`config.mk`:
```
export PLATFORM = ihp-sg13g2
export DESIGN_NAME = reset_sequencer
export DESIGN_NICKNAME = d
export VERILOG_FILES = /design/src/rtl/reset_sequencer_pkg.sv /design/src/rtl/reset_sync.sv /design/src/rtl/reset_sequencer.sv
export SDC_FILE = /design/constraint.sdc
export NUM_CORES = 1
export LEC_CHECK = 0
export ABC_AREA = 0
export BUFFER_PORTS_ARGS = -buffer_cell sg13g2_buf_4
export CAP_MARGIN = 20
export CORE_AREA = 35 35 104 107
export DETAILED_ROUTE_END_ITERATION = 10
export DIE_AREA = 0 0 139 142
export PLACE_DENSITY_LB_ADDON = 0.3
export SYNTH_ARGS = -nofsm -noshare
export SYNTH_HDL_FRONTEND = slang
export SYNTH_SLANG_ARGS = --single-unit
```
`constraint.sdc`:
```
create_clock -name clk -period 1.1 [get_ports clk]
set_input_delay 0.055 -clock clk [delete_from_list [all_inputs] [get_ports clk]]
set_output_delay 0.055 -clock clk [all_outputs]
set_load 0.02 [all_outputs]
```
`src/rtl/reset_sequencer_pkg.sv`:
```
// Shared constants for the synth reset chain: FSM encodings, width helpers, 50 MHz defaults.
package reset_sequencer_pkg;

  localparam logic [1:0] ST_SYNC    = 2'd0;
  localparam logic [1:0] ST_STAGGER = 2'd1;
  localparam logic [1:0] ST_RUN     = 2'd2;
  localparam logic [1:0] ST_HOLD    = 2'd3;

  localparam int DEF_NUM_DOMAINS  = 4;
  localparam int DEF_STAGE_CYCLES = 1024;  // 20.48 us at 50 MHz
  localparam int DEF_SYNC_STAGES  = 2;
  localparam int DEF_SOFT_HOLD    = 16;

  function automatic int clog2(input int v);
    int r;
    r = 0;
    for (int i = 0; i < 31; i++) begin
      if ((1 << i) < v) r = i + 1;
    end
    return r;
  endfunction

  function automatic int max2(input int a, input int b);
    return (a > b) ? a : b;
  endfunction

  // Register width for values 0..v-1, never narrower than one bit.
  function automatic int bits(input int v);
    return max2(1, clog2(v));
  endfunction

endpackage

```
`src/rtl/reset_sync.sv`:
```
// Reset-deassert synchronizer: async set, releases STAGES rising edges after reset falls.
// Latency: STAGES clk edges on release, none on assert. No backpressure.
module reset_sync #(
  parameter int STAGES = 2
) (
  input  logic clk,
  input  logic reset,
  output logic rst_sync
);

  logic [STAGES-1:0] chain;

  always_ff @(posedge clk or posedge reset) begin
    if (reset) begin
      chain <= '1;
    end else begin
      chain <= {chain[STAGES-2:0], 1'b0};
    end
  end

  assign rst_sync = chain[STAGES-1];

endmodule

```
`src/rtl/reset_sequencer.sv`:
```
// Per-domain reset sequencer: async assert, staggered synchronous release, soft-reset restart.
// Latency: domain k free SYNC_STAGES+(k+1)*STAGE_CYCLES edges after reset; ready one edge later.
// Backpressure: soft_req is a level, accepted only in RUN and acknowledged with a one-cycle pulse.
module reset_sequencer
  import reset_sequencer_pkg::*;
#(
  parameter int NUM_DOMAINS  = DEF_NUM_DOMAINS,
  parameter int STAGE_CYCLES = DEF_STAGE_CYCLES,
  parameter int SYNC_STAGES  = DEF_SYNC_STAGES,
  parameter int SOFT_HOLD    = DEF_SOFT_HOLD,
  localparam int STW = bits(NUM_DOMAINS + 1),
  localparam int CW  = bits(max2(STAGE_CYCLES, SOFT_HOLD))
) (
  input  logic                   clk,
  input  logic                   reset,
  input  logic                   soft_req,
  output logic                   soft_ack,
  output logic [NUM_DOMAINS-1:0] domain_reset,
  output logic                   ready,
  output logic [STW-1:0]         stage
);

  localparam logic [CW-1:0]  STAGE_TC  = CW'(STAGE_CYCLES - 1);
  localparam logic [CW-1:0]  HOLD_TC   = CW'(SOFT_HOLD - 1);
  localparam logic [STW-1:0] LAST_STAGE = STW'(NUM_DOMAINS - 1);

  logic          rst_sync;
  logic [1:0]    state;
  logic [CW-1:0] counter;

  reset_sync #(
    .STAGES (SYNC_STAGES)
  ) u_reset_sync (
    .clk      (clk),
    .reset    (reset),
    .rst_sync (rst_sync)
  );

  always_ff @(posedge clk or posedge reset) begin
    if (reset) begin
      state        <= ST_SYNC;
      counter      <= '0;
      stage        <= '0;
      domain_reset <= '1;
      ready        <= 1'b0;
      soft_ack     <= 1'b0;
    end else begin
      soft_ack <= 1'b0;
      case (state)
        ST_SYNC: begin
          // The edge that observes rst_sync low is cycle 0 of stage 0, so domain 0
          // frees exactly SYNC_STAGES+STAGE_CYCLES edges after reset falls.
          if (!rst_sync) begin
            state   <= ST_STAGGER;
            counter <= CW'(1);
          end
        end
        ST_STAGGER: begin
          if (counter == STAGE_TC) begin
            // Shifting zeros in from bit 0 keeps the {1..1,0..0} release order.
            domain_reset <= domain_reset << 1;
            stage        <= stage + 1'b1;
            counter      <= '0;
            if (stage == LAST_STAGE) state <= ST_RUN;
          end else begin
            counter <= counter + 1'b1;
          end
        end
        ST_RUN: begin
          if (soft_req) begin
            soft_ack     <= 1'b1;
            domain_reset <= '1;
            ready        <= 1'b0;
            stage        <= '0;
            counter      <= '0;
            state        <= ST_HOLD;
          end else begin
            ready <= 1'b1;
          end
        end
        ST_HOLD: begin
          if (counter == HOLD_TC) begin
            counter <= '0;
            state   <= ST_STAGGER;
          end else begin
            counter <= counter + 1'b1;
          end
        end
        default: state <= ST_SYNC;
      endcase
    end
  end

endmodule

```
# [Yosys cells after proc, flatten, opt, wreduce, memory -nomap -nowiden]
# Index checks and enable logic that the tools add are counted.
[totals] regBits=23 inputBits=3 output_inout_bits=9 word_cells=45
[op_classes] add_sub_neg=2 n_eq_ne=11 mux=20 n_reduce_logical=5
[op_table] operator="$mux 10" n=4
[op_table] operator="$pmux 10 s4" n=1
[op_table] operator="$add 10x1->10 const B" n=1
[op_table] operator="$eq 10x10->1 const B" n=1
[op_table] operator="$eq 10x4->1 const B" n=1
[op_table] operator="$mux 2" n=5
[op_table] operator="$ne 2x2->1 const B" n=5
[op_table] operator="$mux 4" n=2
[op_table] operator="$pmux 2 s4" n=1
[op_table] operator="$pmux 4 s2" n=1
[op_table] operator="$mux 3" n=2
[op_table] operator="$pmux 3 s2" n=1
[op_table] operator="$reduce_and 5->1" n=1
[op_table] operator="$eq 2x2->1 const B" n=2
[op_table] operator="$add 3x1->3 const B" n=1
[op_table] operator="$eq 3x2->1 const B" n=1
[op_table] operator="$mux 1" n=3
[op_table] operator="$reduce_and 3->1" n=1
[op_table] operator="$eq 2x1->1 const B" n=1
[op_table] operator="$logic_not 2->1" n=1
[op_table] operator="$reduce_and 2->1" n=1
[op_table] operator="$reduce_bool 2->1" n=1

# [Depth between registers and ports, before layout]
# Gate-level depths: netlist of run 1.
[logic_depth] depth_word=4 ltp_mapped=6 ltp_nobuf=4

# [By module]
# A second synthesis of run 1 with hierarchy kept.
[unflattened] hier_cells=125 hier_area_um2=2066.5
[by_module_without_submodules] module="reset_sequencer" n_inst=1 cells_each=120 area_per_inst_um2=1946.7 seq_area_each_um2=1028.8
[by_module_without_submodules] module="reset_sync" n_inst=1 cells_each=5 area_per_inst_um2=119.8 seq_area_each_um2=98.0

# [Worst setup path before layout of run 1]
# No wires, ideal clock.
[synth_timing] kind="register to register" start="reg counter[0]" end="reg stage[0]" setup_ns=0.122 t_arrival_ns=0.932 t_required_ns=0.978 slack_ns=0.046 path_stages_with_launch=6 n_path_buf=1 synth_period_minus_slack_ns=1.054 cell_sequence="dfrbpq_1 > buf_8 > nand4_1 > nor4_2 > nor2_1 > mux2_1"
[synth_via] elab_chain_len=3
[synth_rtl] item="start, declared" line_no="reset_sequencer.sv:29" text="logic [CW-1:0] counter;"
[synth_rtl] item="start signal, assigned" line_no="reset_sequencer.sv:66" text="counter <= counter + 1'b1;"
[synth_rtl] item="start signal, assigned" line_no="reset_sequencer.sv:86" text="counter <= counter + 1'b1;"
[synth_rtl] item="$eq 10x10->1" line_no="reset_sequencer.sv:59" text="if (counter == STAGE_TC) begin"
[synth_rtl] item="$ne 2x2->1 (no source line)"
[synth_rtl] item="$reduce_and 3->1 (no source line)"
[synth_rtl] item="end signal, assigned" line_no="reset_sequencer.sv:62" text="stage <= stage + 1'b1;"
[synth_rtl] item="end, declared" line_no="reset_sequencer.sv:20" text="output logic [STW-1:0] stage"
# No other way between the ends.
# A chain may end at the register's enable or synchronous reset.

# [Worst setup path in the final report of run 1]
# Same ends and word-level chain as after synthesis.

==> results of run 1 <==
## logic make-up (layout without fill, tap and decap cells)
| logic type | count (synthesis) | in the layout | share of synthesized area |
|---|---|---|---|
| AO/OA/AOI/OAI | 29 | 29 | 0.136 |
| other | 1 | 1 | 0.00353 |
| XOR/XNOR | 3 | 3 | 0.0212 |
| flip-flops | 23 | 23 | 0.548 |
| buffers and inverters | 16 | 46 | 0.0538 |
| multiplexers | 3 | 3 | 0.0265 |
| AND/OR/NAND/NOR | 49 | 49 | 0.212 |
## per-stage QoR
step                      instance area, sq um  setup slack, ns  power (mW)   util
after floorplan                           2060           0.0456        1.09      -
after global placement                    2290           0.0416        1.10  0.490
after detailed placement                  2290           0.0333        1.10  0.490
after CTS                                 2340           0.0260        1.36  0.501
after global routing                      2350          0.00208        1.38  0.503
final                                     2350           0.0651        1.35  0.503
## how the worst max path moves through the flow
stage               slack [ns]       end  depth (start not counted)       start
finish                    0.07  stage[0]                          6  counter[0]
global route             0.002  state[0]                          4  counter[6]
CTS                       0.03  state[1]                          5  counter[2]
detailed placement        0.03  state[1]                          5  counter[2]
global placement          0.04  state[1]                          5  counter[2]
floorplan                 0.05  stage[0]                          5  counter[0]
## power breakdown
part | switching [mW] | internal [mW]
Clock | 0.169 | 0.0937
Combinational | 0.0129 | 0.00538
Sequential | 0.000457 | 1.06
## area by class of cell
cell class | count | area share
tie cells | 1 | 0.00309
multi-input cells | 84 | 0.346
repair buffers | 28 | 0.121
flip-flops and latches | 23 | 0.480
clock inverters | 1 | 0.00232
clock buffers | 5 | 0.0193
inverters | 12 | 0.0278
## critical path, stage by stage (launching register included)
cell      delay, ns
dfrbpq_1       0.23
nand4_1        0.14
buf_1          0.12
nor4_2         0.14
buf_2          0.14
nor2_1         0.05
mux2_1         0.11
## registers in the layout, summed over array words and instances, names as in the netlist
name / flops
soft_ack: 1
state: 2
ready: 1
domain_reset: 4
u_reset_sync.chain: 2
counter: 10
stage: 3
## cell usage in the layout, fill, tap and decap left out
master / Yosys / final
buf_1: 3 / 16
buf_4: 0 / 11
inv_1: 12 / 13
buf_2: 0 / 6
tiehi: 1 / 1
nand4_1: 2 / 2
nand2b_1: 2 / 2
nand2_1: 16 / 16
mux2_1: 3 / 3
nand3_1: 6 / 6
and2_1: 3 / 3
nor2_1: 7 / 7
dfrbpq_1: 23 / 23
a21o_1: 4 / 4
a21oi_1: 6 / 6
and4_1: 1 / 1
or2_1: 1 / 1
nor4_1: 2 / 2
a22oi_1: 1 / 1
nor4_2: 1 / 1
o21ai_1: 18 / 18
nor2b_1: 2 / 2
xnor2_1: 3 / 3
nand3b_1: 2 / 2
nor3_1: 4 / 4
## metal layers
metal / vias to the layer above / global-route usage / share of wire
Metal5: - / 0 / 0
Metal3: 35 / 0.0407 / 0.43
Metal4: 0 / 0.000912 / 0.052
Metal1: 495 / - / -
Metal2: 401 / 0.0636 / 0.52
==> flow_summary.ini, run 1 <==
[grt]
grt_antenna_before_repair = 0
grt_max_degree = 9
track_usage = 0.0256
grt_remaining_overflow = 0
grt_pass1_wl_microns = 5680
grt_pass1_vias = 941

[power]
power_leakage_nw = 157
peakVddDrop_v = 0.00536
powerDensity_nw_per_um2 = 573

[cts]
ctsResizeCount = 0
clock_latency_ns = 0.20
post_cts.repair.setup_buffers = 0
clock_path_buffers = 2
numCtsBuffers = 5
clock_tree.root_cell = buf_2
cts_sinks = 23
cts_tree = built
htreeDepth = 2
cts.clk_slew.worst_paths_ns = 0.07
hold_buffers = 0

[placement]
io_buffers = 11
routabilityCongestion = 0.468
post-dp-hpwl_microns = 2680
place_inst = 147

[floorplan]
pin_count = 12
taps = 0
initial_core_util = 0.441
die_x_microns = 139
dieArea_sq_um = 19700
rows = 18
core_area_sq_um = 4670
die_y_microns = 142

[synth]
ys_top_cells_by_count = dfrbpq_1 (23), o21ai_1 (18), nand2_1 (16)
synth_ff_type = dfrbpq_1
netlist.area_leader.share = 0.548
synth_most_common_cell = dfrbpq_1
synth_area_sq_um = 2060
synth_seq_area_share = 0.548
synthTopCellsByArea = dfrbpq_1 (55%), o21ai_1 (7.9%), nand2_1 (5.6%)
ys_warn_count = 1
ys_seq_elements = 23
post-synth-top-area-cell = dfrbpq_1
syn_inst = 124
ys_types = 24
synth_nets = 127
avgSynthCellArea_sq_um = 16.6

[timing]
finalClockSkew_ns = 0.00793
worstMarginPinSlew_ns = 0.236
min_period_ns = 1.03
post-route-period-util = 0.941
finalSetupViolCount = 0
slew_headroom = 0.906
whs_ns = 0.115
drv_fanout = 0
finalHoldViolCount = 0
report.final.slew_viol_count = 0
fmax_ghz = 0.966
setup_tns_ns = 0
rsz0062_at_grt = no

[detailed_routing]
via_per_inst = 6.05
wl_metal2_microns = 1770
drtPass1Iterations = 4
wire_per_inst_microns = 22.3
drc = 0
metal3_wirelength_microns = 1480
drtIter0Drc = 39
wl_metal4_microns = 178
vias = 931
postRouteAntennaNets = 0
totalWireLength_microns = 3430

[layout]
regArea_sq_um = 1130
final_cells = 154
n_fill_cell = 267
nets = 158
synthToLayoutAreaGrowth_pct = 14.1
multi_input_area_sq_um = 813
drive_gt1_frac = 0.117
diodes = 0

[critical_path]
critical_path.startpoint_type = register
worstSetupEndpointType = register
r2r_cells = 6
worstPathArrival_ns = 1.12
reg2reg_from = counter[0]
cp.required_ns = 1.19
crit_fanout = 8
r2r_end = stage[0]
crit_type = reg2reg
reg2reg_setup_slack_ns = 0.07

[hold_path]
hold_path.startpoint = soft_req
hold_path_class = in2reg
hold_path_depth = 3
whs_endpoint = soft_ack

[flow_run]
maxCapViolations = 0

[outcome]
status = finished, final reports clean
(Power assumes the default switching activity.)
==> run 2, diff against run 1 <==
--- a/config.mk
+++ b/config.mk
@@ -8,9 +8,9 @@
 export ABC_AREA = 0
 export BUFFER_PORTS_ARGS = -buffer_cell sg13g2_buf_4
 export CAP_MARGIN = 20
-export CORE_AREA = 35 35 104 107
+export CORE_AREA = 35 35 100 103
 export DETAILED_ROUTE_END_ITERATION = 10
-export DIE_AREA = 0 0 139 142
+export DIE_AREA = 0 0 135 138
 export PLACE_DENSITY_LB_ADDON = 0.3
 export SYNTH_ARGS = -nofsm -noshare
 export SYNTH_HDL_FRONTEND = slang
==> run 2 against run 1 <==
Net effect:
- non-clock buffer count shrank 3
- total power is 0.19% higher
- clock skew decreased by 0.0013 ns
- first-iteration DRC count grew 56%
- global-route usage is essentially flat
- via count down 0.97%
- routed wire length down 1.2%
- critical path type unchanged
==> flow_summary.ini, run 2 (synthesis results as in run 1) <==
[timing]
finalSetupViolCount = 0
min_period_ns = 1.05
post-route-period-util = 0.952
fmax_ghz = 0.955
slew_headroom = 0.918
worstMarginPinSlew_ns = 0.206
rsz0062_at_grt = no
finalClockSkew_ns = 0.00662
drv_fanout = 0
finalHoldViolCount = 0
report.final.slew_viol_count = 0
setup_tns_ns = 0

[grt]
grt_pass1_wl_microns = 5210
grt_antenna_before_repair = 0
globalRoutemetal3Util = 0.0431
grt_max_degree = 9
grt_remaining_overflow = 0
track_usage = 0.0258
top_usage_layer = Metal2
metal2_usage = 0.0617
grt_pass1_vias = 846
global_route.usage.metal4 = 0

[critical_path]
critical_path.startpoint_type = register
worstPathArrival_ns = 1.13
crit_fanout = 4
crit_type = reg2reg
worstSetupEndpointType = register
cp.required_ns = 1.19

[cts]
clock_tree.root_cell = buf_2
hold_buffers = 0
cts_sinks = 23
clock_latency_ns = 0.20
numCtsBuffers = 5
cts_tree = built
clock_path_buffers = 2
cts.clk_slew.worst_paths_ns = 0.07
htreeDepth = 2

[layout]
regArea_sq_um = 1130
largest_reg_flops = 10
multi_input_area_sq_um = 820
synthToLayoutAreaGrowth_pct = 13.6
n_fill_cell = 228
diodes = 0
nets = 155
drive_gt1_frac = 0.146
mostFrequentLayoutCells = dfrbpq_1 (22), o21ai_1 (18), nand2_1 (15)
final_common_cell = dfrbpq_1
largestRegisters = counter: 10 flops, domain_reset: 4 flops, stage: 3 flops
top_register = counter

[floorplan]
die_x_microns = 135
dieArea_sq_um = 18600
die_y_microns = 138
rows = 17
pin_count = 12
initial_core_util = 0.494
core_area_sq_um = 4160
taps = 0

[outcome]
status = finished, final reports clean

[detailed_routing]
drc = 0
via_per_inst = 6.11
wire_per_inst_microns = 22.4
totalWireLength_microns = 3390
postRouteAntennaNets = 0
drtPass1Iterations = 4
metal3_wirelength_microns = 1500
vias = 922
wl_metal2_microns = 1810
drtIter0Drc = 61
wl_metal4_microns = 61

[power]
powerDensity_nw_per_um2 = 577
power_mw = 1.35
power_leakage_nw = 127
peakVddDrop_v = 0.00595

[placement]
routabilityCongestion = 0.486
io_buffers = 11
post-dp-hpwl_microns = 2600

[flow_run]
maxCapViolations = 0

[hold_path]
hold_path_class = in2reg
run 2: cell count changes in the layout (fill, tap and decap cells not counted), sizes merged:
cell / before / now
buf: 33 / 30
run 2: final timing paths:
path,from,end,slack (ns),depth (start not counted)
worst min register to register,u_reset_sync.chain[0],u_reset_sync.chain[1],0.20,0
worst max register to register,counter[3],counter[9],0.05,5
max in group asynchronous,reset,stage[2],0.69,3
min in group asynchronous,reset,domain_reset[0],0.14,2
worst max-delay path,counter[3],counter[9],0.05,5
worst min-delay path,soft_req,soft_ack,0.07,3
run 2: critical path, cell delays in order, from the launching register on:
cell	delay [ns]
dfrbpq_1	0.23
nand4_1	0.18
buf_2	0.14
nor3_1	0.15
and2_1	0.13
mux2_1	0.10
run 2: what timing repair did:
item / 4_1_cts / 5_1_grt
endpoints found under the setup margin: 0 / 6
setup buffers: 0 / 0
resized for setup: 0 / 5
run 2: layer usage:
metal	vias up	part of all wire
Metal5	-	0.0021
Metal4	2	0.018
Metal3	22	0.44
Metal2	406	0.54
Metal1	492	-
run 2: final cells by class:
| type | count | area share |
|---|---|---|
| clock buffer | 5 | 0.0194 |
| multi-input combinational | 84 | 0.351 |
| inverter | 12 | 0.0280 |
| timing repair buffer | 25 | 0.113 |
| clock inverter | 1 | 0.00233 |
| sequential | 23 | 0.483 |
| tie | 1 | 0.00311 |
run 2: power by group:
| group | total [mW] | switching [mW] | internal, mW |
|---|---|---|---|
| clock network | 0.266 | 0.172 | 0.0937 |
| registers | 1.06 | 0.000361 | 1.06 |
| logic | 0.0176 | 0.0122 | 0.00535 |
run 2: per-stage QoR:
step	hold slack (ns)	util	area (sq um)	std cells	setup WS (ns)
after floorplan	0.184	-	2060	124	0.0456
after global placement	0.184	0.546	2270	145	0.0898
after detailed placement	0.184	0.546	2270	145	0.0707
after CTS	0.0634	0.558	2320	151	0.0555
after global routing	0.0653	0.561	2340	151	0.000926
final	0.0701	0.561	2340	151	0.0526
